==> config.mk <==
export PLATFORM = asap7
export DESIGN_NAME = mul_div_unit
export DESIGN_NICKNAME = d
export VERILOG_FILES = /design/src/rtl/mul_div_unit.sv
export SDC_FILE = /design/constraint.sdc
export NUM_CORES = 1
export LEC_CHECK = 0
export ABC_AREA = 1
export BUFFER_PORTS_ARGS = -buffer_cell BUFx4_ASAP7_75t_R
export CELL_PAD_IN_SITES_DETAIL_PLACEMENT = 0
export CELL_PAD_IN_SITES_GLOBAL_PLACEMENT = 1
export CORE_UTILIZATION = 40
export CORNER = WC
export CTS_BUF_LIST = BUFx2_ASAP7_75t_R
export DETAILED_ROUTE_END_ITERATION = 7
export PLACE_DENSITY_LB_ADDON = 0.05
export SYNTH_ARGS = -nofsm -noshare
export SYNTH_HDL_FRONTEND = slang
export SYNTH_SLANG_ARGS = --single-unit
==> constraint.sdc <==
# times in ps, capacitances in fF
create_clock -name clk -period 1215 [get_ports clk]
set_clock_uncertainty 10 [all_clocks]
set_input_delay 60.75 -clock clk [delete_from_list [all_inputs] [get_ports clk]]
set_output_delay 60.75 -clock clk [all_outputs]
set_load 10 [all_outputs]
==> src/rtl/mul_div_unit.sv <==
// mul_div_unit: iterative MULT/MULTU/DIV/DIVU unit for the EX stage, results held in HI/LO.
// Ports: clk, reset, Start, Op, A, B, Cancel, HiLoWrite, HiLoSel, WData -> Busy, Done, HI, LO.
// Optional: define MDU_FAST_ZERO_EN to send zero multiplies and divide-by-zero straight to FIX.
module mul_div_unit #(
    parameter int WIDTH = 32
) (
    input  logic             clk,
    input  logic             reset,
    input  logic             Start,
    input  logic [1:0]       Op,
    input  logic [WIDTH-1:0] A,
    input  logic [WIDTH-1:0] B,
    input  logic             Cancel,
    input  logic             HiLoWrite,
    input  logic             HiLoSel,
    input  logic [WIDTH-1:0] WData,
    output logic             Busy,
    output logic             Done,
    output logic [WIDTH-1:0] HI,
    output logic [WIDTH-1:0] LO
);
    localparam int CW = (WIDTH > 1) ? $clog2(WIDTH) : 1;

    typedef enum logic [1:0] {IDLE, RUN, FIX} state_t;

    state_t state, state_n;

    logic [CW-1:0]    cnt;
    logic [WIDTH-1:0] hreg;
    logic [WIDTH-1:0] lreg;
    logic [WIDTH-1:0] opnd;
    logic             is_div;
    logic             neg_q;
    logic             neg_r;

    logic             op_div;
    logic             op_sgn;
    logic             sa;
    logic             sb;
    logic [WIDTH-1:0] mag_a;
    logic [WIDTH-1:0] mag_b;
    logic             launch;
    logic             last;
    logic             fast;

    assign op_div = Op[1];
    assign op_sgn = ~Op[0];
    assign sa     = op_sgn & A[WIDTH-1];
    assign sb     = op_sgn & B[WIDTH-1];
    assign mag_a  = sa ? -A : A;
    assign mag_b  = sb ? -B : B;
    assign launch = (state == IDLE) && Start && !Cancel;
    assign last   = (cnt == CW'(WIDTH - 1));
    assign Busy   = (state != IDLE);

`ifdef MDU_FAST_ZERO_EN
    assign fast = op_div ? (B == '0) : ((A == '0) || (B == '0));
`else
    assign fast = 1'b0;
`endif

    // Multiply step: hreg accumulates, lreg holds the multiplier and
    // collects product low bits as the pair shifts right.
    logic [WIDTH:0]   mul_sum;
    logic [WIDTH-1:0] mul_hi;
    logic [WIDTH-1:0] mul_lo;

    assign mul_sum = {1'b0, hreg} + (lreg[0] ? {1'b0, opnd} : '0);
    assign mul_hi  = mul_sum[WIDTH:1];
    assign mul_lo  = {mul_sum[0], lreg[WIDTH-1:1]};

    // Divide step: hreg is the partial remainder, lreg shifts the
    // dividend out and quotient bits in. hreg < opnd holds throughout,
    // so the W-bit difference is exact whenever the subtract is taken.
    logic [WIDTH:0]   div_sh;
    logic             div_ok;
    logic [WIDTH-1:0] div_rem;

    assign div_sh  = {hreg, lreg[WIDTH-1]};
    assign div_ok  = (div_sh >= {1'b0, opnd});
    assign div_rem = div_sh[WIDTH-1:0] - opnd;

    // Sign correction applied in FIX.
    logic [2*WIDTH-1:0] prod_fix;
    logic [WIDTH-1:0]   quo_fix;
    logic [WIDTH-1:0]   rem_fix;
    logic               dz;
    logic [WIDTH-1:0]   fix_hi;
    logic [WIDTH-1:0]   fix_lo;

    assign dz       = (opnd == '0);
    assign prod_fix = neg_q ? -{hreg, lreg} : {hreg, lreg};
    assign quo_fix  = dz ? '1 : (neg_q ? -lreg : lreg);
    assign rem_fix  = neg_r ? -hreg : hreg;
    assign fix_hi   = is_div ? rem_fix : prod_fix[2*WIDTH-1:WIDTH];
    assign fix_lo   = is_div ? quo_fix : prod_fix[WIDTH-1:0];

    always_ff @(posedge clk) begin
        if (reset) state <= IDLE;
        else       state <= state_n;
    end

    always_comb begin
        state_n = state;
        unique case (state)
            IDLE: if (launch) state_n = fast ? FIX : RUN;
            RUN: begin
                if (Cancel)    state_n = IDLE;
                else if (last) state_n = FIX;
            end
            FIX:     state_n = IDLE;
            default: state_n = IDLE;
        endcase
    end

    always_ff @(posedge clk) begin
        if (reset) begin
            cnt    <= '0;
            hreg   <= '0;
            lreg   <= '0;
            opnd   <= '0;
            is_div <= 1'b0;
            neg_q  <= 1'b0;
            neg_r  <= 1'b0;
        end else if (launch) begin
            cnt    <= '0;
            is_div <= op_div;
            neg_q  <= sa ^ sb;
            neg_r  <= sa;
            hreg   <= '0;
            lreg   <= op_div ? mag_a : mag_b;
            opnd   <= op_div ? mag_b : mag_a;
            // Short path: preload what the full loop would have left.
            if (fast) begin
                hreg <= op_div ? mag_a : '0;
                lreg <= '0;
            end
        end else if (state == RUN && !Cancel) begin
            cnt <= cnt + CW'(1);
            if (is_div) begin
                hreg <= div_ok ? div_rem : div_sh[WIDTH-1:0];
                lreg <= {lreg[WIDTH-2:0], div_ok};
            end else begin
                hreg <= mul_hi;
                lreg <= mul_lo;
            end
        end
    end

    always_ff @(posedge clk) begin
        if (reset) begin
            HI   <= '0;
            LO   <= '0;
            Done <= 1'b0;
        end else begin
            Done <= 1'b0;
            if (state == FIX && !Cancel) begin
                HI   <= fix_hi;
                LO   <= fix_lo;
                Done <= 1'b1;
            end else if (state == IDLE && HiLoWrite) begin
                if (HiLoSel) HI <= WData;
                else         LO <= WData;
            end
        end
    end

endmodule

-- Word-level counts from Yosys, hierarchy flattened
Index checks and enable logic that the tools add are counted.
- bits in registers: 171
- output and inout port bits: 66
- logic and storage cells: 73
- add/subtract/negate cells: 8
- order comparisons: 1
- equality and inequality tests: 6
- multiplexer cells: 27
- bitwise operators: 4
- reductions and logical operators: 16
- operators by type and width (operator ; number):
    32-bit 2-to-1 mux ; 21
    32-bit negator ; 4
    64-bit 2-to-1 mux ; 1
    64-bit negator ; 1
    32-bit by 32-bit adder with 33-bit output ; 1
    33-bit by 32-bit greater-or-equal comparator with 1-bit output ; 1
    32-bit logical NOT ; 1
    32-bit subtractor ; 1
    2-bit nonzero test ; 4
    2-bit 2-to-1 mux ; 3
    2-bit AND reduction ; 3
    5-bit by 1-bit adder with 5-bit output, second input constant ; 1
    5-bit equality test, second input constant ; 1
    1-bit logical AND ; 5
    2-bit one-hot mux with 2 select lines ; 1
    3-bit != test, second input constant ; 1
    1-bit bitwise AND ; 2
    2-bit by 1-bit equality test with 1-bit output, second input constant ; 1
    2-bit equality test, second input constant ; 1
    2-bit logical NOT ; 1
    2-bit by 1-bit != test with 1-bit output, second input constant ; 1
    2-bit != test, second input constant ; 1
    2-bit OR reduction ; 1
    1-bit logical NOT ; 1
    3 further kinds ; 3

-- Depth between registers and ports, before layout
Gate-level depths: netlist (run 1).
- depth in word-level cells: 5
- gate-level depth with buffers: 16
- mapped depth without buffers: 14

-- Worst setup path after synthesis (run 1)
OpenSTA, ideal clock, no wires.
- path kind: register -> register
- start: register hreg[0]
- end: register hreg[9]
- library setup time: 30.0 ps
- data arrival time: 510.4 ps
- setup slack: 664.6 ps
- stages on the path, launching flop included: 12
- path buffers: 0
- clock period less this slack: 550.4 ps
- cell sequence: DFFHQNx1 > INVx2 > AND2x2 > INVx1 > FAx1 > INVx1 > NOR3x1 > OAI21x1 > AND2x2 > XNOR2x2 > OA21x2 > AOI21x1
- longest elaborated chain between the ends: 3
- elaborated cells on any way between the ends: 5
- classes of those cells: 2 x add/sub; 1 x order compare; 2 x mux
- RTL lines (what ; line ; RTL):
    from (decl) ; 29 ; logic [WIDTH-1:0] hreg;
    from (signal assigned) ; 135 ; hreg <= op_div ? mag_a : '0;
    from (signal assigned) ; 141 ; hreg <= div_ok ? div_rem : div_sh[WIDTH-1:0];
    from (signal assigned) ; 144 ; hreg <= mul_hi;
    32-bit subtractor or 33-bit by 32-bit greater-or-equal comparator with 1-bit output (tied branches) ; 81, 80 ;
    32-bit 2-to-1 mux ; 141 ;
    32-bit 2-to-1 mux * ; 140 ; if (is_div) begin
Mark *: on every way between the ends. The rest lies on a longest branch, timed or not.
A chain may end at the register's enable or synchronous reset.

-- Worst setup path after layout (run 1)
- start: register hreg[24]
- end: register hreg[20]
- longest elaborated chain between the ends: 3
- RTL lines (what ; line ; RTL):
    33-bit by 32-bit greater-or-equal comparator with 1-bit output ; 80 ; assign div_ok = (div_sh >= {1'b0, opnd});
    32-bit 2-to-1 mux ; 141 ;
    32-bit 2-to-1 mux ; 140 ;
Every way passes these cells.

==> run_results.csv, run 1 <==
group,metric,value,unit
final_layout,syn_to_final_growth,13.8,%
worst_setup_path,path_cells,"XNOR2x2, NAND2x1, NOR2x1, AND3x1, AND2x2, AOI21x1, NAND2x2, BUFx3, OA21x2, NAND2x1, AOI21x1",
timing,hold_viol,0,
placement,hpwl,8680,um
worst_setup_path,start_kind,"register",
drt,via_per_inst,7.75,
synth,synth_area,307,um2
placement,routabilityCongestion,0.620,
drt,wl,10800,um
die,boundaryPins,170,
drt,wl_m4,1040,um
drt,drt_iter0_drc,462,
drt,num_vias,27123,
clocking,cts-root-buf,"BUFx2",
drt,wl_m3,5020,um
final_layout,nets,3335,
die,fp.dieW,29.7,um
synth,synth_seq_cells,171,
clocking,post_cts.repair.setup_buffers,0,
pwr,power_density,1480,nW/um2
synth,ys_seq_area_share,16.2,%
worst_setup_path,cp_max_fo,29,
clocking,cts_tree,"done",
global_route,grt_max_degree,55,
clocking,numCtsBuffers,17,
clocking,clock_path_buffers,2,
worst_setup_path,crit_arrival,975,ps
global_route,grt_overflow_total,0,
timing,finalSetupViolCount,0,
clocking,clkSinkCount,171,
synth,synthCells,2856,
die,dieArea,883,um2
die,die_y,29.7,um
timing,post-route-period-util,69.3,%
clocking,clk_latency,167,ps
synth,yosys_warnings,1,
worst_setup_path,required,1348,ps
placement,port_buffers,169,
pwr,vdd_drop_max,682,uV
die,core,761,um2
timing,tightest_slew,268,ps
drt,wl_per_cell,3.08,um
synth,ys_types,42,
timing,hold_slack,19.3,ps
timing,clock.fmax,1.19,GHz
drt,drc_errors,0,
final_layout,nFillCells,4208,
timing,setup_tns,0,ps
pwr,p_leak,4550,nW
final_layout,final_cell_mix,"INVx1, BUFx2, NAND2x1, AOI21x1, NOR2x1",
drt,dr.pass1.iters,4,
outcome,outcome,"finished clean",
final_layout,final_common_cell,"INVx1",
timing,rsz0062_at_grt,"false",
job,cap_violations,0,
die,start_util,40.4,%
clocking,path_clk_slew,90,ps
final_layout,num_antenna_cells,0,
timing,period_minus_slack,841,ps
worst_setup_path,end_kind,"register",
drt,wl_m2,4610,um
clocking,htreeDepth,4,
final_layout,drive_gt1_share,33.3,%
timing,drv_slew,0,
global_route,grt_pass1_vias,23671,
synth,syn-num-nets,2962,
synth,synth_area_per_cell,0.108,um2
worst_setup_path,path_class,"reg2reg",
worst_setup_path,slowest_delay,185,ps
global_route,grt_usage,14.4,%
die,num_rows,102,
min_path,hp-class,"in2reg",
global_route,grt_pass1_wl,15300,um
timing,max_slew_margin,16.2,%
drt,postRouteAntennaNets,0,
worst_setup_path,cp_slowest_cell,"DFFHQNx1",
-- critical path: cells and delay by family (launching register included) --
family | cells | cell delay (ps)
buffers and inverters | 1 | 113
AO/OA/AOI/OAI | 3 | 101
AND/OR/NAND/NOR | 6 | 301
XOR/XNOR | 1 | 94
flip-flops | 1 | 185
-- area by class of cell --
class | count | area, um2 | area share [%]
tap | 256 | 7.46 | 2.13
multi-input combinational | 2114 | 226 | 64.5
sequential | 171 | 49.9 | 14.3
timing repair buffer | 519 | 42.8 | 12.2
clock inverter | 15 | 4.51 | 1.29
clock buffer | 17 | 1.24 | 0.354
inverter | 406 | 18.1 | 5.17
-- timing repair --
item	in CTS	in global routing
setup endpoints to repair	0	0
hold buffers	291	33
resized for setup	0	0
endpoints found under the hold margin	133	36
-- path summary, 6_finish.rpt --
check	startpoint	slack [ps]	cells after the start	end
setup / recovery	hreg[24]	374	11	hreg[20]
hold / removal	A[23]	19	7	opnd[25]
setup reg to reg	hreg[24]	374	11	hreg[20]
hold reg to reg	cnt[4]	71	1	cnt[4]
-- synthesized netlist by cell type (all sizes together) --
| library cell | n | area (um2) |
|---|---|---|
| INV | 406 | 18.0 |
| NAND2 | 315 | 28.3 |
| AOI21 | 274 | 32.0 |
| NOR2 | 268 | 24.1 |
| AO21 | 244 | 21.3 |
| OAI21 | 217 | 25.3 |
| DFFHQN | 171 | 49.9 |
| BUF | 165 | 13.9 |
| XOR2 | 155 | 24.9 |
| AND2 | 136 | 12.0 |
| OA21 | 134 | 13.7 |
| AND3 | 115 | 10.1 |
| XNOR2 | 42 | 6.75 |
| AO221 | 33 | 4.81 |
| AND4 | 31 | 3.16 |
| NAND3 | 29 | 4.65 |
| OR3 | 29 | 2.54 |
| AO22 | 21 | 2.76 |
| OR2 | 14 | 1.22 |
| OR4 | 12 | 1.22 |
| AOI22 | 11 | 1.60 |
| NOR3 | 9 | 1.44 |
| AOI221 | 6 | 1.22 |
| AOI211 | 4 | 0.700 |
| OAI22 | 4 | 0.583 |
| OA211 | 3 | 0.350 |
| AND5 | 2 | 0.233 |
| FA | 2 | 0.408 |
| OR5 | 2 | 0.233 |
| AO32 | 1 | 0.117 |
| MAJ | 1 | 0.131 |
-- metrics by stage --
stage / total power, mW / worst slack (ps) / utilization (%) / cells / area (um2)
floorplan: 0.372 / 665 / - / 2856 / 307
global placement: 0.414 / 403 / 42.1 / 3142 / 320
detailed placement: 0.415 / 406 / 42.1 / 3142 / 320
CTS: 0.515 / 381 / 45.6 / 3465 / 347
global route: 0.534 / 349 / 45.9 / 3498 / 350
finish: 0.518 / 374 / 45.9 / 3498 / 350
-- power by group --
| group | leakage [nW] | switching (mW) | internal, mW |
|---|---|---|---|
| Combinational | 4040 | 0.152 | 0.114 |
| Clock | 57.0 | 0.0670 | 0.0240 |
| Sequential | 456 | 0.0146 | 0.142 |
-- flip-flops by register name, indices dropped and copies added, names as in the netlist --
name and count:
lreg 32, LO 32, opnd 32, HI 32, is_div 1, cnt 5
neg_q 1, hreg 32, neg_r 1, Done 1, state 2
-- routing by layer --
layer	vias to the layer above	part of all wire, %	global-route usage [%]
M6	0	0.046	0.0697
M4	106	9.7	3.87
M2	15209	43	36.5
M3	1700	47	27.8
M1	10104	-	-
M5	4	1.0	1.64
M7	-	0	0
-- logic make-up (layout without fill, tap and decap cells) --
family                   after synthesis  count (layout)  synth area share, %
AND/OR/NAND/NOR                      962             962                 29.0
AO/OA/AOI/OAI                        952             952                 34.0
buffers and inverters                571             957                 10.4
XOR/XNOR                             197             197                 10.3
flip-flops                           171             171                 16.2
adder cells (fa/ha/maj)                3               3                0.176
Note: power is estimated with default switching activity, not from simulation.
==> inputs of run 2 (changes only) <==
--- a/config.mk
+++ b/config.mk
@@ -5,7 +5,7 @@
 export SDC_FILE = /design/constraint.sdc
 export NUM_CORES = 1
 export LEC_CHECK = 0
-export ABC_AREA = 1
+export ABC_AREA = 0
 export BUFFER_PORTS_ARGS = -buffer_cell BUFx4_ASAP7_75t_R
 export CELL_PAD_IN_SITES_DETAIL_PLACEMENT = 0
 export CELL_PAD_IN_SITES_GLOBAL_PLACEMENT = 1
==> constraint.sdc (replaced) <==
# times in ps, capacitances in fF
create_clock -name clk -period 700 [get_ports clk]
set_clock_uncertainty 10 [all_clocks]
set_input_delay 35 -clock clk [delete_from_list [all_inputs] [get_ports clk]]
set_output_delay 35 -clock clk [all_outputs]
set_load 10 [all_outputs]
==> run 2 against run 1 <==
  * The flow now finishes with violations (negative setup slack)
  * Non-clock buffer count increased by 357
  * Critical path depth increased by 2
  * Combinational power increased by 61%
  * Area after synthesis decreased by 12%
  * Routed wire length decreased by 14%
  * Count of clock-buffer cells in the layout unchanged
  * Via count decreased by 6.7%
  * Maximum frequency increased by 12%
==> run_results.csv, run 2 <==
group,metric,value,unit
outcome,outcome,"complete, but fails checks",
outcome,violations,"negative setup slack",
timing,hold_viol,0,
job,cap_violations,0,
pwr,total_power,0.846,mW
timing,post-route-period-util,107,%
worst_setup_path,cp_max_fo,4,
drt,wl,9240,um
pwr,intPower,0.515,mW
global_route,use_m2,34.5,%
synth,synth_area,272,um2
global_route,use_m3,26.8,%
global_route,busiest_layer,"M2",
synth,yosys_warnings,1,
die,die_y,28.1,um
final_layout,num_antenna_cells,0,
global_route,grt_overflow_total,0,
timing,rsz0062_at_grt,"true",
timing,drv_slew,0,
pwr,power_frac_seq,30.8,%
synth,synth.largest_area_cell,"DFFHQNx1",
timing,finalSetupViolCount,29,
final_layout,final_cell_mix,"BUFx2, XNOR2x2, AO21x1, INVx1, AND2x2",
synth,synth_seq_cells,171,
final_layout,nets,3099,
clocking,clock_path_buffers,2,
drt,drc_errors,0,
pwr,swShare,38.5,%
pwr,p_switching,0.326,mW
timing,max_slew_margin,14.4,%
global_route,grt_pass1_vias,22019,
final_layout,final_core_util,50.2,%
global_route,grt_max_degree,65,
drt,drt_iter0_drc,496,
worst_setup_path,crit_arrival,880,ps
worst_setup_path,path_class,"reg2reg",
synth,syn-num-nets,2434,
worst_setup_path,start_kind,"register",
synth,synthCells,2328,
timing,clock.fmax,1.33,GHz
timing,tightest_slew,274,ps
die,fp.dieW,28.1,um
die,num_rows,96,
final_layout,final_common_cell,"BUFx2",
pwr,power_density,2500,nW/um2
synth,synth.most_common_cell,"XNOR2x2",
synth,ys_types,41,
die,boundaryPins,170,
min_path,hp-class,"in2reg",
drt,num_vias,25299,
clocking,cts-root-buf,"BUFx2",
pwr,combPwrFrac,51.4,%
synth,synth_area_per_cell,0.117,um2
final_layout,syn_to_final_growth,24.8,%
synth,synth_flop_cell,"DFFHQNx1",
placement,hpwl,7150,um
synth,yosysTopAreaCellShare,18.4,%
clocking,path_clk_slew,101,ps
worst_setup_path,end_kind,"register",
final_layout,nFillCells,3761,
pwr,vdd_drop_max,1060,uV
timing,hold_slack,17.8,ps
die,dieArea,787,um2
pwr,clockPowerShare,17.8,%
clocking,clkSinkCount,171,
drt,dr.pass1.iters,4,
global_route,grt_usage,13.7,%
pwr,p_leak,4700,nW
timing,worst_slack,-50.4,ps
global_route,grt_pass1_wl,13300,um
drt,postRouteAntennaNets,0,
timing,period_minus_slack,750,ps
final_layout,drive_gt1_share,57.3,%
placement,routabilityCongestion,0.607,
global_route,m4_usage,3.11,%
die,core,675,um2
synth,ys_top_cells_by_area,"DFFHQNx1, XNOR2x2, AO21x1",
clocking,numCtsBuffers,17,
worst_setup_path,required,829,ps
clocking,clk_latency,163,ps
synth,synth-async-reset-ratio,0,%
placement,port_buffers,169,
drt,wl_per_cell,2.85,um
synth,ys_seq_area_share,18.4,%
clocking,cts_tree,"done",
drt,via_per_inst,7.79,
die,start_util,40.3,%
clocking,htreeDepth,4,
synth,synthTopCellsByCount,"XNOR2x2, AO21x1, BUFx2",
run 2: cell types whose count changed in the layout (fill, tap and decap cells not counted), sizes merged, moves of 187 or more:
cell / before / now
AOI21: 274 / 33
BUF: 536 / 893
INV: 409 / 189
NAND2: 315 / 125
OAI21: 217 / 30
XNOR2: 42 / 239
run 2: worst paths after layout:
check	cells past startpoint	startpoint	slack, ps	end
worst max-delay path	13	lreg[0]	-50	hreg[27]
worst min-delay path	6	HiLoSel	18	LO[20]
worst min register to register	2	LO[0]	89	LO[0]
worst max register to register	13	lreg[0]	-50	hreg[27]
run 2: kinds of logic after synthesis:
family / Yosys count / synth area share, %
compound gates: 720 / 30.6
fa+ha+maj: 43 / 2.13
xor+xnor: 271 / 16.0
flops: 171 / 18.4
buf+inv: 415 / 9.17
simple gates: 708 / 23.7
run 2: layer usage:
layer / wire length [um] / part of all wire (%) / vias up
M1: - / - / 9457
M2: 3880 / 42 / 14223
M3: 4340 / 47 / 1491
M4: 862 / 9.3 / 128
M5: 159 / 1.7 / 0
M6: 0 / 0 / 0
M7: 0 / 0 / -
run 2: power by group through the flow:
stage	Clock [mW]	Combinational, mW	Sequential [mW]
finish	0.151	0.435	0.260
global placement	0	0.384	0.268
detailed placement	0	0.385	0.269
floorplan	0	0.306	0.265
CTS	0.152	0.424	0.260
global route	0.160	0.450	0.262
run 2: final cells by class:
cell class              instances  area, um2  share of cell area [%]
multi-input cells            1742        197                    58.3
inverters                     185       8.15                    2.41
repair buffers                876       71.0                    21.0
clock inverters                15       4.08                    1.20
clock buffers                  17       1.24                   0.366
flip-flops and latches        171       50.0                    14.7
well taps                     241       7.03                    2.07
run 2: worst max-delay path, cell delays in order, from the launching register on:
cell	delay (ps)
DFFHQNx3	130
OR3x1	60
FAx1	42
INVx1	35
AO21x1	37
OA33x2	60
AO21x1	41
AOI21x1	37
AO221x1	61
AND5x1	64
AOI211x1	31
XNOR2x2	56
AO21x1	28
OA211x2	38
run 2: what timing repair did:
item,in CTS,in global routing
cloned,0,1
pin swaps,13,8
resized for setup,12,26
setup buffers,7,13
hold buffers,409,14
hold endpoints to repair,132,18
endpoints found under the setup margin,40,80
run 2: through the flow:
stage	TNS [ps]	worst slack (ps)	instances	cell area, um2
6_report	-682	-50.4	3247	339
5_1_grt	-1287	-60.8	3247	339
4_1_cts	-734	-57.9	3219	336
3_5_place_dp	-454	-43.8	2771	300
3_3_place_gp	-406	-43.5	2771	300
2_1_floorplan	-1189	-147	2328	273
==> inputs of run 3 (changes only) <==
--- a/config.mk
+++ b/config.mk
@@ -14,6 +14,7 @@
 export CTS_BUF_LIST = BUFx2_ASAP7_75t_R
 export DETAILED_ROUTE_END_ITERATION = 7
 export PLACE_DENSITY_LB_ADDON = 0.05
+export REMOVE_ABC_BUFFERS = 1
 export SYNTH_ARGS = -nofsm -noshare
 export SYNTH_HDL_FRONTEND = slang
 export SYNTH_SLANG_ARGS = --single-unit
==> run 3 against run 2 <==
  * Largest cell class unchanged
  * Largest power group unchanged
  * The flow still finishes with violations (negative setup slack)
  * Design area up 0.56%
  * Worst setup slack got worse by 15 ps
  * Total power fell by 2.6%
==> run_results.csv, run 3 (synthesis results as in run 2) <==
group,metric,value,unit
placement,placed_cells,2831,
timing,period_minus_slack,765,ps
worst_setup_path,slowest_delay,112,ps
pwr,clockPowerShare,15.7,%
pwr,intPower,0.507,mW
pwr,p_switching,0.313,mW
final_layout,final_cells,3304,
die,boundaryPins,170,
pwr,p_leak,4780,nW
drt,dr.pass1.iters,6,
min_path,hp-class,"in2reg",
outcome,outcome,"complete, but fails checks",
worst_setup_path,path_cells,"BUFx3, BUFx6f, BUFx2, BUFx4, NOR2x1, OA211x2, OR3x1, AO221x1, AO221x1, BUFx3, NAND2x2, XNOR2x2, AO21x1, AO31x2, OA211x2",
placement,routabilityCongestion,0.625,
clocking,cts_tree,"done",
drt,drc_errors,0,
worst_setup_path,required,857,ps
clocking,clock_path_buffers,2,
die,core,675,um2
timing,tightest_slew,249,ps
placement,hpwl,7110,um
final_layout,nFillCells,3842,
final_layout,syn_to_final_growth,25.4,%
placement,port_buffers,169,
pwr,power_density,2420,nW/um2
final_layout,drive_gt1_share,58.2,%
job,cap_violations,0,
worst_setup_path,path_class,"reg2reg",
die,dieArea,787,um2
pwr,power_frac_seq,31.4,%
timing,drv_slew,0,
clocking,path_clk_slew,79,ps
timing,clock.fmax,1.31,GHz
timing,post-route-period-util,109,%
final_layout,nets,3156,
worst_setup_path,end_kind,"register",
drt,drt_iter0_drc,613,
clocking,clk_latency,165,ps
clocking,htreeDepth,4,
drt,wl,9460,um
pwr,swShare,38.0,%
final_layout,num_antenna_cells,0,
worst_setup_path,crit_arrival,922,ps
outcome,violations,"negative setup slack",
worst_setup_path,start_kind,"register",
global_route,grt_overflow_total,0,
global_route,grt_usage,14.0,%
drt,postRouteAntennaNets,0,
die,fp.dieW,28.1,um
timing,hold_slack,15.4,ps
timing,hold_viol,0,
placement,dpl_cell_area,304,um2
die,start_util,40.3,%
worst_setup_path,cp_max_fo,11,
die,die_y,28.1,um
global_route,grt_pass1_wl,13500,um
final_layout,final_common_cell,"BUFx2",
final_layout,final_cell_mix,"BUFx2, XNOR2x2, AO21x1, INVx1, AND2x2",
pwr,total_power,0.824,mW
drt,wl_per_cell,2.86,um
timing,max_slew_margin,22.1,%
worst_setup_path,cp_slowest_cell,"DFFHQNx3",
die,num_rows,96,
timing,rsz0062_at_grt,"true",
pwr,vdd_drop_max,871,uV
global_route,grt_max_degree,64,
drt,via_per_inst,7.75,
timing,finalSetupViolCount,48,
clocking,numCtsBuffers,17,
clocking,clkSinkCount,171,
pwr,combPwrFrac,53.0,%
timing,worst_slack,-65.1,ps
clocking,cts-root-buf,"BUFx2",
drt,num_vias,25622,
global_route,grt_pass1_vias,22865,
final_layout,design_area,341,um2
==> run 3: cell count changes in the layout (fill, tap and decap cells not counted), sizes merged <==
cell | previous run | this run
BUF | 893 | 950
INV | 189 | 199
CKINVDC | 11 | 1
==> run 3: critical path, delay by kind of cell, from the launching register on <==
family                 cells  cell delay, ps
AND/OR/NAND/NOR            3             103
XOR/XNOR                   1              56
AO/OA/AOI/OAI              6             304
flip-flops                 1             112
buffers and inverters      5             185
==> run 3: repair_timing <==
action                                  4_1_cts  5_1_grt
setup buffers                                23       14
hold buffers                                364       39
pin swaps                                    34       14
endpoints found under the setup margin       56       81
resized for setup                            26       15
gates cloned                                  2        1
hold endpoints to repair                    130       46
==> run 3: power by group through the flow <==
stage / clock network (mW) / registers [mW] / logic (mW)
after floorplan: 0 / 0.279 / 0.273
after global placement: 0 / 0.267 / 0.388
after detailed placement: 0 / 0.267 / 0.389
final: 0.129 / 0.258 / 0.437
after CTS: 0.130 / 0.258 / 0.427
after global routing: 0.137 / 0.259 / 0.452
==> run 3: worst paths after layout <==
check	startpoint	end	slack (ps)	cells past startpoint
min	A[28]	opnd[28]	15	7
min reg2reg	LO[9]	LO[9]	90	2
max reg2reg	lreg[0]	hreg[21]	-65	15
max	lreg[0]	hreg[21]	-65	15
==> run 3: area by class of cell <==
class | count | area (um2) | share of cell area (%)
Timing Repair Buffer | 933 | 75.3 | 22.1
Tap cell | 241 | 7.03 | 2.06
Multi-Input combinational cell | 1742 | 197 | 57.9
Clock inverter | 15 | 1.66 | 0.488
Clock buffer | 17 | 1.24 | 0.364
Sequential cell | 171 | 49.9 | 14.7
Inverter | 185 | 8.15 | 2.39
==> run 3: metrics by stage <==
stage	setup slack, ps	utilization (%)	TNS (ps)
after detailed placement	-65.1	45.1	-1845
final	-65.1	50.5	-1306
after floorplan	-502	-	-35739
after global routing	-78.1	50.5	-2290
after CTS	-48.3	49.9	-1010
after global placement	-60.2	45.1	-1571
==> run 3: metal layers <==
layer | vias up | track usage [%] | routed length, um
M1 | 9572 | - | -
M5 | 2 | 2.79 | 214
M6 | 2 | 0 | 0
M2 | 14316 | 32.6 | 3720
M4 | 181 | 3.19 | 834
M3 | 1549 | 29.1 | 4670
M7 | - | 0.120 | 9
